<file path="src/rtl/fetch_queue_if.sv">
// Fetch-to-decode handshake bundle: fetch-side push channel, decode-side pop channel,
// flush redirect and occupancy.
interface fetch_queue_if #(
    parameter int unsigned WIDTH = 16,
    parameter int unsigned DEPTH = 4
);
    localparam int unsigned CW = $clog2(DEPTH) + 1;

    logic             flush;
    logic             in_valid;
    logic [WIDTH-1:0] in_pc;
    logic [WIDTH-1:0] in_instr;
    logic             in_ready;
    logic             out_valid;
    logic [WIDTH-1:0] out_pc;
    logic [WIDTH-1:0] out_instr;
    logic             out_ready;
    logic [CW-1:0]    count;

    // Master drives fetch entries, decode ready and flush.
    modport master (
        output flush, in_valid, in_pc, in_instr, out_ready,
        input  in_ready, out_valid, out_pc, out_instr, count
    );

    modport slave (
        input  flush, in_valid, in_pc, in_instr, out_ready,
        output in_ready, out_valid, out_pc, out_instr, count
    );
endinterface

</file>
<file path="src/rtl/fetch_queue.sv">
// Instruction fetch queue: circular buffer of {pc, instr} between fetch and decode.
// Optional same-cycle pass-through when empty is enabled by FETCH_QUEUE_BYPASS_EN.
module fetch_queue #(
    parameter int unsigned WIDTH = 16,
    parameter int unsigned DEPTH = 4
) (
    input  logic          clk,
    input  logic          rst,
    fetch_queue_if.slave  bus
);
    localparam int unsigned PW = $clog2(DEPTH);
    localparam int unsigned CW = $clog2(DEPTH) + 1;

    logic [WIDTH-1:0] pc_mem    [DEPTH];
    logic [WIDTH-1:0] instr_mem [DEPTH];
    logic [PW-1:0]    wr_ptr;
    logic [PW-1:0]    rd_ptr;
    logic [CW-1:0]    count_q;

    logic full;
    logic empty;
    logic byp;
    logic push;
    logic pop;
    logic wr_en;
    logic rd_en;

    // Handshake decode; flush masks both sides and hides the head.
    always_comb begin
        full  = (count_q == CW'(DEPTH));
        empty = (count_q == CW'(0));
`ifdef FETCH_QUEUE_BYPASS_EN
        byp   = empty & bus.in_valid & ~bus.flush;
`else
        byp   = 1'b0;
`endif
        bus.in_ready  = ~full;
        bus.out_valid = (~empty | byp) & ~bus.flush;
        push  = bus.in_valid & ~full & ~bus.flush;
        pop   = bus.out_valid & bus.out_ready;
        // A bypassed entry consumed in the same cycle never touches storage.
        wr_en = push & ~(byp & bus.out_ready);
        rd_en = pop & ~byp;
        bus.count = count_q;
    end

    // Head presentation; zeros (NOP) whenever nothing valid is offered.
    always_comb begin
        bus.out_pc    = '0;
        bus.out_instr = '0;
        if (byp) begin
            bus.out_pc    = bus.in_pc;
            bus.out_instr = bus.in_instr;
        end else if (bus.out_valid) begin
            bus.out_pc    = pc_mem[rd_ptr];
            bus.out_instr = instr_mem[rd_ptr];
        end
    end

    always_ff @(posedge clk or posedge rst) begin
        if (rst) begin
            wr_ptr  <= '0;
            rd_ptr  <= '0;
            count_q <= '0;
        end else if (bus.flush) begin
            wr_ptr  <= '0;
            rd_ptr  <= '0;
            count_q <= '0;
        end else begin
            if (wr_en) wr_ptr <= wr_ptr + PW'(1);
            if (rd_en) rd_ptr <= rd_ptr + PW'(1);
            unique case ({wr_en, rd_en})
                2'b10:   count_q <= count_q + CW'(1);
                2'b01:   count_q <= count_q - CW'(1);
                default: count_q <= count_q;
            endcase
        end
    end

    // Storage is intentionally not reset; empty-gating hides stale data.
    always_ff @(posedge clk) begin
        if (wr_en) begin
            pc_mem[wr_ptr]    <= bus.in_pc;
            instr_mem[wr_ptr] <= bus.in_instr;
        end
    end
endmodule

</file>
<file path="src/flat_wrapper.sv">
// flat-port wrapper written by rule: the top's interface ports become plain ports
module fetch_queue_flat 
#(
    parameter int unsigned WIDTH = 16,
    parameter int unsigned DEPTH = 4
)
  (clk, rst, bus_flush, bus_in_valid, bus_in_pc, bus_in_instr, bus_out_ready, bus_in_ready, bus_out_valid, bus_out_pc, bus_out_instr, bus_count);
  fetch_queue_if #(.WIDTH(WIDTH), .DEPTH(DEPTH)) bus_i ();
  input  logic clk;
  input  logic rst;
  input wire logic [$bits(bus_i.flush)-1:0] bus_flush;
  input wire logic [$bits(bus_i.in_valid)-1:0] bus_in_valid;
  input wire logic [$bits(bus_i.in_pc)-1:0] bus_in_pc;
  input wire logic [$bits(bus_i.in_instr)-1:0] bus_in_instr;
  input wire logic [$bits(bus_i.out_ready)-1:0] bus_out_ready;
  output wire logic [$bits(bus_i.in_ready)-1:0] bus_in_ready;
  output wire logic [$bits(bus_i.out_valid)-1:0] bus_out_valid;
  output wire logic [$bits(bus_i.out_pc)-1:0] bus_out_pc;
  output wire logic [$bits(bus_i.out_instr)-1:0] bus_out_instr;
  output wire logic [$bits(bus_i.count)-1:0] bus_count;
  assign bus_i.flush = bus_flush;
  assign bus_i.in_valid = bus_in_valid;
  assign bus_i.in_pc = bus_in_pc;
  assign bus_i.in_instr = bus_in_instr;
  assign bus_i.out_ready = bus_out_ready;
  assign bus_in_ready = bus_i.in_ready;
  assign bus_out_valid = bus_i.out_valid;
  assign bus_out_pc = bus_i.out_pc;
  assign bus_out_instr = bus_i.out_instr;
  assign bus_count = bus_i.count;
  fetch_queue #(.WIDTH(WIDTH), .DEPTH(DEPTH)) u_core (.clk(clk), .rst(rst), .bus(bus_i));
endmodule
</file>
<file path="config.mk">
export PLATFORM = ihp-sg13g2
export DESIGN_NAME = fetch_queue_flat
export DESIGN_NICKNAME = d
export VERILOG_FILES = /design/src/rtl/fetch_queue_if.sv /design/src/rtl/fetch_queue.sv /design/src/flat_wrapper.sv
export SDC_FILE = /design/constraint.sdc
export NUM_CORES = 1
export LEC_CHECK = 0
export CORE_MARGIN = 22
export CORE_UTILIZATION = 50
export CTS_CLUSTER_DIAMETER = 40
export DETAILED_ROUTE_END_ITERATION = 12
export DONT_BUFFER_PORTS = 1
export PLACE_DENSITY_LB_ADDON = 0.3
export SLEW_MARGIN = 25
export SYNTH_ARGS = -nofsm -noshare
export SYNTH_HDL_FRONTEND = slang
export SYNTH_SLANG_ARGS = --single-unit
</file>
<file path="constraint.sdc">
create_clock -name clk -period 1.3 [get_ports clk]
set_clock_uncertainty 0.05 [all_clocks]
set_input_delay 0.195 -clock clk [delete_from_list [all_inputs] [get_ports clk]]
set_output_delay 0.195 -clock clk [all_outputs]
set_load 0.03 [all_outputs]
</file>
==> metrics.txt, run 1 <==
total CTS buffers=just under 50; worst hold path startpoint=bus_in_valid; largest family of logic cells by synthesized area=multiplexers; DP HPWL=around 14000 um; Critical Path RT=1050 ps; TNS Setup=-3890 ps; largest net degree at the start of global routing=17; CTS tree=done; XOR/XNOR Fraction of Synth Area=less than 1%; WL final=~20000 um; Residual DRC=0; worst setup margin=-93.38 ps; Post-Synthesis Cells=just over 400; dpl ws=~60 ps; chip height=195.2 um; post-synthesis compound-gate area fraction=less than 1%; Final Max Slew Viols=0; number of synthesized register bits=135; Hold WC Path Type=primary input to flip-flop; Die W=just under 200 um; CP max stage delay=about 240 ps; hold slack=~19 ps; status=complete, but fails checks; Overall Global Routing Usage=under 10%; share of cells above drive strength 1=23.18%; pins over their fanout limit=1; startpoint types=flip-flop; initial antenna violation count=0; routed wire length per instance=~30 um; post-synth top area share=between 50% and 60%; critical path's top delay family=multiplexers; PD cells=between 900 and 1000 nW/um^2; root buf cell=buf_8; most frequent cells in the layout=130 x dfrbpq_1, 128 x tiehi, 125 x mux2_1; CP max stage cell=mux4_1; area leader, netlist=dfrbpq_1; CORE AREA=roughly 22000 sq um; Area growth syn-to-layout=35.80%; Avg Cell Area, Syn=28.37 sq um; Peak Freq=roughly 700 MHz; Ports=74; Longest Clk Path Bufs=3; Yosys cell types=29; Clock Pin Slew Worst Setup and Hold Paths=approximately 30 ps; initial drt markers=approximately 130; Placed Cells=roughly 540; vias=3720; Syn Std Cell Area=about 11000 sq um; Crit Reg-Reg Startpoint=u_core.bus.count[2]; maximum vdd drop=17.16 mV; # Taps=0; worst-path fanout max=6; post-route minimum period=between 1000 and 1500 ps; nets=692; main area contributors after synthesis=dfrbpq_1 58%, mux2_1 20%, mux4_1 11%; mux share of post-synthesis cell area=a little under a third; WHS Endpoint=u_core.bus.count[0]; Port Buffers=0; via/cell ratio=between 5 and 6; hold path cells=3; Setup Crit Path Kind=flip-flop to primary output; CP bufs+invs=2; row cnt=39; Total Die Area=roughly 38000 sq um; failing checks=fanout limit, setup timing; RSZ-0062 raised after global routing=true; CTS sink cnt=between 100 and 150; crit share post-route=107.2%; number of max-cap violations=0; critical path endpoint category=primary output; R2R setup slack=-60 ps; CP Cell Sequence=buf_8, buf_16, mux4_1, and2_2; Worst-Margin Slew=approximately 310 ps; worst-skew pair later-pin latency=370 ps; GPL Wtd Cong=just over 0.5; Power Total=~14 mW; Static Leak=around 580 nW; sequential area share after synthesis=a little under 60%; final hold violation count=0; Worst R2R End=u_core.instr_mem[0][6]; most common cell after layout, fill and taps aside=dfrbpq_1; Initial Utilization=between 50 and 60%; Critical Path AT=around 1200 ps; ANT nets after route=0; vias in the first global route=approximately 4200; H-tree depth=5; drt pass-1 iters=4; Antenna Cells=0; Ys Warns=1; Slew Limit Headroom=between 80 and 90%; Final setup viols=96; Finished Layout Cells=660; Congestion Overflow GR=0; global-route wire length before repair=around 30000 um; simple-gate share of the synthesized area=5.189%; worst r2r path cells=6
[worst max-delay path by stage]
| stage | startpoint | end | slack, ps | cells after the start |
|---|---|---|---|---|
| floorplan | u_core.bus.count[0] | u_core.instr_mem[3][0] | -50 | 7 |
| global placement | u_core.bus.count[0] | u_core.instr_mem[0][9] | 80 | 5 |
| detailed placement | u_core.bus.count[0] | u_core.instr_mem[1][0] | 60 | 5 |
| CTS | u_core.rd_ptr[0] | bus_out_pc[12] | -110 | 4 |
| global route | u_core.rd_ptr[0] | bus_out_instr[6] | -150 | 5 |
| finish | u_core.rd_ptr[0] | bus_out_pc[12] | -90 | 4 |
[area by class of cell]
cell class,count,area [sq um]
inverter,4,21.77
timing repair buffer,105,2056
clock buffer,49,1504
sequential,135,6623
tie,128,929.0
multi-input combinational,232,4356
clock inverter,7,38.10
fill,882,6692
[registers in the layout, indices dropped and copies added (netlist names)]
name and cells:
u_core.rd_ptr 2, u_core.pc_mem 64, u_core.instr_mem 64, u_core.wr_ptr 2, u_core.bus.count 3
[timing repair]
| item | 4_1_cts | 5_1_grt |
|---|---|---|
| pin swaps | 12 | 13 |
| setup buffers | 10 | 20 |
| cloned | 0 | 0 |
| endpoints found under the setup margin | 34 | 127 |
| gates resized for setup | 69 | 26 |
| endpoints found under the hold margin | 135 | 0 |
| hold buffers | 34 | 0 |
[power by group]
| part | total, mW | switching [mW] | internal [mW] |
|---|---|---|---|
| combinational | 1.59 | 0.508 | 1.08 |
| clock | 5.16 | 1.50 | 3.66 |
| sequential | 7.52 | 0.391 | 7.13 |
| total | 14.3 | 2.40 | 11.9 |
[synthesized netlist by cell type]
master,count
buf_2,5
buf_16,3
nand2_1,2
or4_2,2
and3_1,1
nor3_1,1
nor4_2,2
a221oi_1,2
nand2b_1,2
dfrbpq_1,135
or3_1,2
xor2_1,1
mux2_2,4
buf_8,7
and2_1,33
nor2_1,7
buf_4,7
xnor2_1,2
inv_1,4
a21oi_1,2
mux4_1,32
nand3_1,1
nor2b_1,6
nand3b_1,1
buf_1,9
mux2_1,125
tiehi,1
o21ai_1,3
nor4_1,1
[metrics by stage]
stage	cell area (sq um)	util [%]
2_1_floorplan	12360	-
3_3_place_gp	12500	56.27
3_5_place_dp	12500	56.27
4_1_cts	15030	67.64
5_1_grt	15530	69.88
6_report	15530	69.88
[routing by layer]
metal	GRT usage (%)	wire length (um)	part of all wire, %	vias up
Metal5	0	0	0	-
Metal4	0	144	0.71	0
Metal3	11.21	8570	42	23
Metal2	17.86	11530	57	1696
Metal1	-	-	-	2001
[cells by family after synthesis]
kind of cell              Yosys count
muxes                             161
DFF                               135
and+or+nand+nor                    61
buffers and inverters              35
AOI/OAI and AO/OA                   7
xor gates and xnor gates            3
other                               1
[worst register-to-register path, delay by kind of cell (launching register included)]
family / cells / stage delay (ps)
buf+inv: 2 / 210
mux: 1 / 170
compound gates: 1 / 270
flops: 1 / 200
simple gates: 2 / 340
Note: power is estimated with default switching activity, not from simulation.
==> run 2: changes to the inputs <==
--- a/config.mk
+++ b/config.mk
@@ -5,12 +5,13 @@
 export SDC_FILE = /design/constraint.sdc
 export NUM_CORES = 1
 export LEC_CHECK = 0
+export ABC_AREA = 1
 export CORE_MARGIN = 22
 export CORE_UTILIZATION = 50
 export CTS_CLUSTER_DIAMETER = 40
 export DETAILED_ROUTE_END_ITERATION = 12
 export DONT_BUFFER_PORTS = 1
-export PLACE_DENSITY_LB_ADDON = 0.3
+export PLACE_DENSITY = 0.81
 export SLEW_MARGIN = 25
 export SYNTH_ARGS = -nofsm -noshare
 export SYNTH_HDL_FRONTEND = slang
==> constraint.sdc (replaced) <==
create_clock -name clk -period 1.3 [get_ports clk]
set_clock_uncertainty 0.05 [all_clocks]
set_input_delay 0.195 -clock clk [delete_from_list [all_inputs] [get_ports clk]]
set_output_delay 0.195 -clock clk [all_outputs]
set_load 0.005 [all_outputs]
==> metrics.txt, run 2 <==
Detail Route Metal3 WL=~9400 um; worst setup path start=u_core.rd_ptr[0]; ANT nets after route=0; root buf cell=buf_8; via/cell ratio=5.484; # Taps=0; Total Die Area=39050 sq um; hold slack=96.30 ps; CORE AREA=~23000 sq um; Ys Warns=1; row cnt=40; Hold WC Path Type=primary input to async pin; Clock Pin Slew Worst Setup and Hold Paths=roughly 20 ps; GPL Wtd Cong=0.5039; worst-skew pair later-pin latency=approximately 370 ps; DP HPWL=approximately 16000 um; most common cell after layout, fill and taps aside=o21ai_1; vias=approximately 5700; Ports=between 70 and 80; Yosys cell types=18; Crit Reg-Reg Startpoint=u_core.bus.count[0]; Residual DRC=0; startpoint types=flip-flop; post-route minimum period=1374 ps; Avg Cell Area, Syn=15.69 sq um; status=complete, but fails checks; final hold violation count=0; RSZ-0062 raised after global routing=true; Congestion Overflow GR=0; pins over their fanout limit=1; crit share post-route=105.7%; top-count cell post-synth=o21ai_1; Syn Std Cell Area=about 12000 sq um; total CTS buffers=between 40 and 50; Static Leak=just under 600 nW; Slew Limit Headroom=approximately nine tenths; synth cell count leaders=164 x o21ai_1, 138 x nand2_1, 135 x dfrbpq_1, 76 x inv_1, 69 x a21oi_1; Setup Crit Path Kind=flip-flop to primary output; Antenna Cells=0; TNS Setup=-1386 ps; Critical Path AT=around 1100 ps; chip height=197.6 um; Final setup viols=31; critical path endpoint category=primary output; number of synthesized register bits=between 100 and 150; drt pass-1 iters=5; failing checks=fanout limit, setup timing; Area growth syn-to-layout=37.11%; Overall Global Routing Usage=approximately 8.4%; Port Buffers=0; CTS sink cnt=approximately 140; maximum vdd drop=around 12 mV; most frequent cells in the layout=164 x o21ai_1, 138 x nand2_1, 132 x dfrbpq_1; area of the multi-input gates=between 4000 and 5000 sq um; worst-path fanout max=7; Reg area=around 6600 sq um; sequential area share after synthesis=56.05%; Worst-Margin Slew=between 200 and 250 ps; post-synth top area share=between 50% and 60%; Die W=roughly 200 um; WL final=between 20000 and 25000 um; number of max-cap violations=0; Power Total=17.97 mW; CTS tree=done; Initial Utilization=about half; WL Metal2=between 10000 and 15000 um; Finished Layout Cells=roughly 1000; vias in the first global route=about 5600; initial drt markers=roughly 290; Metal4 Wirelength=approximately 670 um; Peak Freq=727.9 MHz; largest net degree at the start of global routing=17; Critical Path RT=between 1000 and 1500 ps; Post-Synthesis Cells=roughly 750; area leader, netlist=dfrbpq_1; main area contributors after synthesis=dfrbpq_1 56%, o21ai_1 13%, nand2_1 8.5%; Top FF cell, synth=dfrbpq_1; Final Max Slew Viols=0; nets=approximately 1100; FILL cells=roughly 1000; worst setup margin=-73.86 ps; routed wire length per instance=between 20 and 25 um; PD cells=1111 nW/um^2; Placed Cells=a little over 900; share of cells above drive strength 1=around 17%; global-route wire length before repair=37700 um; Longest Clk Path Bufs=3; H-tree depth=5; initial antenna violation count=0
==> run 2: cell types whose count changed after synthesis, sizes merged, moves of 3 or more <==
cell	previous run	this run
nor2	7	3
nor4	3	0
nand2b	2	64
buf	31	53
inv	4	76
and2	33	0
nor2b	6	1
o21ai	3	164
nand2	2	140
mux2	129	0
mux4	32	0
a21oi	2	70
nand3	1	43
==> run 2: logic make-up after synthesis <==
kind of cell	share of synthesized area (%)
AND/OR/NAND/NOR	17.22
buffers and inverters	8.381
XOR/XNOR	0.2460
other	0.06151
flip-flops	56.05
AO/OA/AOI/OAI	18.04
==> run 2: power by group <==
part	switching, mW	internal (mW)
combinational	2.22	2.03
clock	1.51	3.66
sequential	0.597	7.96
==> run 2: metrics by stage <==
step                      setup slack [ps]  util, %  cell area, sq um
final                               -73.86    69.87             16180
after global routing                -169.4    69.87             16180
after CTS                           -95.97    68.80             15930
after detailed placement            -40.96    56.36             13050
after global placement               21.65    56.30             13030
after floorplan                      227.5        -             12720
==> run 2: critical path, stage by stage (launching register included) <==
cell      delay, ps
dfrbpq_2        210
inv_4            40
buf_8            80
buf_16           80
buf_16           70
nand2b_1         40
nand3_1         130
a21oi_2         100
==> run 2: path summary, 6_finish.rpt <==
path | cells past startpoint | endpoint | slack (ps)
worst min-delay path | 1 | u_core.rd_ptr[0] | 100
worst min register to register | 2 | u_core.pc_mem[0][10] | 230
min in group clk | 4 | u_core.bus.count[1] | 100
worst max register to register | 10 | u_core.instr_mem[0][1] | 10
worst max-delay path | 7 | bus_out_pc[7] | -70
max in group asynchronous | 1 | u_core.wr_ptr[0] | 1080
==> run 2: area by class of cell <==
class                           instances  area share [%]
Inverter                               76           2.692
Timing Repair Buffer                  152           13.64
Clock inverter                          7          0.2355
Sequential cell                       135           40.92
Multi-Input combinational cell        487           27.48
Clock buffer                           49           9.298
Tie cell                              128           5.742
==> run 2: timing repair <==
action	4_1_cts	5_1_grt
hold buffers	36	0
gates resized for setup	114	28
hold endpoints to repair	133	0
pin swaps	21	15
setup buffers	8	10
endpoints found under the setup margin	52	102
==> run 2: routing by layer <==
metal / vias up / part of all wire, % / GRT usage (%)
Metal1: 3005 / - / -
Metal2: 2563 / 58 / 22.56
Metal3: 100 / 39 / 12.15
Metal4: 2 / 2.8 / 0.2865
Metal5: - / 0.025 / 0
==> run 3: changes to the inputs <==
--- a/config.mk
+++ b/config.mk
@@ -9,8 +9,10 @@
 export CORE_MARGIN = 22
 export CORE_UTILIZATION = 50
 export CTS_CLUSTER_DIAMETER = 40
+export CTS_CLUSTER_SIZE = 6
 export DETAILED_ROUTE_END_ITERATION = 12
 export DONT_BUFFER_PORTS = 1
+export GPL_TIMING_DRIVEN = 0
 export PLACE_DENSITY = 0.81
 export SLEW_MARGIN = 25
 export SYNTH_ARGS = -nofsm -noshare
==> metrics.txt, run 3 (synthesized netlist as in run 2, its figures left out) <==
Clock Pin Slew Worst Setup and Hold Paths=30 ps; global-route wire length before repair=~57000 um; maximum vdd drop=roughly 16 mV; final hold violation count=0; Initial Utilization=roughly half; crit share post-route=124.4%; Hold WC Path Type=primary input to async pin; Ports=74; Overall Global Routing Usage=between 10% and 20%; GPL Wtd Cong=~0.5; pins over their fanout limit=1; Port Buffers=0; CORE AREA=~23000 sq um; Antenna Cells=0; GRT busiest layer=Metal2; Area growth syn-to-layout=60.68%; # Taps=0; ANT nets after route=0; dpl ws=-460.9 ps; vias in the first global route=a little under 7000; CTS tree=done; nets=1121; chip height=197.6 um; startpoint types=flip-flop; Finished Layout Cells=1089; share of cells above drive strength 1=25.25%; worst setup margin=-317.1 ps; Worst-Margin Slew=roughly 240 ps; Critical Path AT=around 1800 ps; initial antenna violation count=0; Placement Cell Area=around 13000 sq um; routing usage on Metal4=~3.3%; total CTS buffers=49; Finished Cell Area=18960 sq um; Final setup viols=164; via/cell ratio=roughly 7; row cnt=40; failing checks=fanout limit, setup timing; routed wire length per instance=approximately 41 um; Total Die Area=39050 sq um; Metal2 Usage GRT=34.75%; status=complete, but fails checks; Power Total=about 20 mW; Metal3 Use GR=between 10% and 20%; worst-skew pair later-pin latency=approximately 370 ps; PD cells=~1100 nW/um^2; Static Leak=512.7 nW; most frequent cells in the layout=164 x o21ai_1, 130 x dfrbpq_1, 128 x tiehi; Die W=a little under 200 um; DP HPWL=19310 um; Final Max Slew Viols=0; drt pass-1 iters=5; WL final=around 45000 um; root buf cell=buf_8; worst-path fanout max=8; largest net degree at the start of global routing=17; Setup Crit Path Kind=flip-flop to flip-flop; Slew Limit Headroom=roughly nine tenths; vias=7852; Critical Path RT=about 1500 ps; Placed Cells=approximately 930; Longest Clk Path Bufs=3; FILL cells=~640; Peak Freq=a little over 600 MHz; Residual DRC=0; post-route minimum period=around 1600 ps; most common cell after layout, fill and taps aside=o21ai_1; RSZ-0062 raised after global routing=true; number of max-cap violations=0; initial drt markers=~1100; CTS sink cnt=around 140; critical path endpoint category=flip-flop; Congestion Overflow GR=0; H-tree depth=5; TNS Setup=-37350 ps
## run 3: layout make-up
class | instances | area, sq um | area share, %
Sequential cell | 135 | 6623 | 34.93
Inverter | 76 | 437.3 | 2.306
Timing Repair Buffer | 163 | 3562 | 18.79
Tie cell | 128 | 929.0 | 4.900
Clock inverter | 7 | 38.10 | 0.2010
Clock buffer | 49 | 1504 | 7.934
Buffer | 44 | 1294 | 6.824
Multi-Input combinational cell | 487 | 4572 | 24.12
## run 3: critical path, stage by stage, from the launching register on
cell,delay (ps)
dfrbpq_2,230
nor2_2,90
buf_1,90
nand2_2,50
nand2_2,70
nor2_2,100
buf_2,120
nand3_1,100
buf_4,120
buf_16,100
buf_16,80
buf_16,80
o21ai_1,170
## run 3: through the flow
stage | hold slack (ps) | util, %
2_1_floorplan | 214.2 | -
3_5_place_dp | 228.6 | 56.58
5_1_grt | 66.52 | 81.89
6_report | 99.34 | 81.89
4_1_cts | 22.95 | 77.22
3_3_place_gp | 224.6 | 54.95
## run 3: what timing repair did
| item | 4_1_cts | 5_1_grt |
|---|---|---|
| gates resized for setup | 295 | 111 |
| endpoints found under the setup margin | 161 | 164 |
| setup buffers | 56 | 42 |
| endpoints found under the hold margin | 132 | 0 |
| hold buffers | 34 | 0 |
| pin swaps | 59 | 39 |
## run 3: power by group
group | internal [mW] | switching [mW]
logic | 2.78 | 3.20
clock network | 3.67 | 1.78
registers | 7.97 | 0.837
total | 14.4 | 5.82
## run 3: per-layer routing
metal   share of wire [%]  vias to the layer above  wire (um)
Metal3                 37                      935      16400
Metal5               0.56                        -        250
Metal1                  -                     3126          -
Metal4                 18                       52       8022
Metal2                 45                     3739      20000
## run 3: worst paths after layout
path / start / end / slack, ps / cells past startpoint
max: u_core.bus.count[1] / u_core.pc_mem[3][13] / -320 / 12
min: rst / u_core.rd_ptr[1] / 100 / 1
max reg2reg: u_core.bus.count[1] / u_core.pc_mem[3][13] / -320 / 12
min reg2reg: u_core.pc_mem[0][11] / u_core.pc_mem[0][11] / 230 / 2
max in group asynchronous: rst / u_core.rd_ptr[0] / 1080 / 1
min in group clk: bus_out_ready / u_core.bus.count[1] / 190 / 6
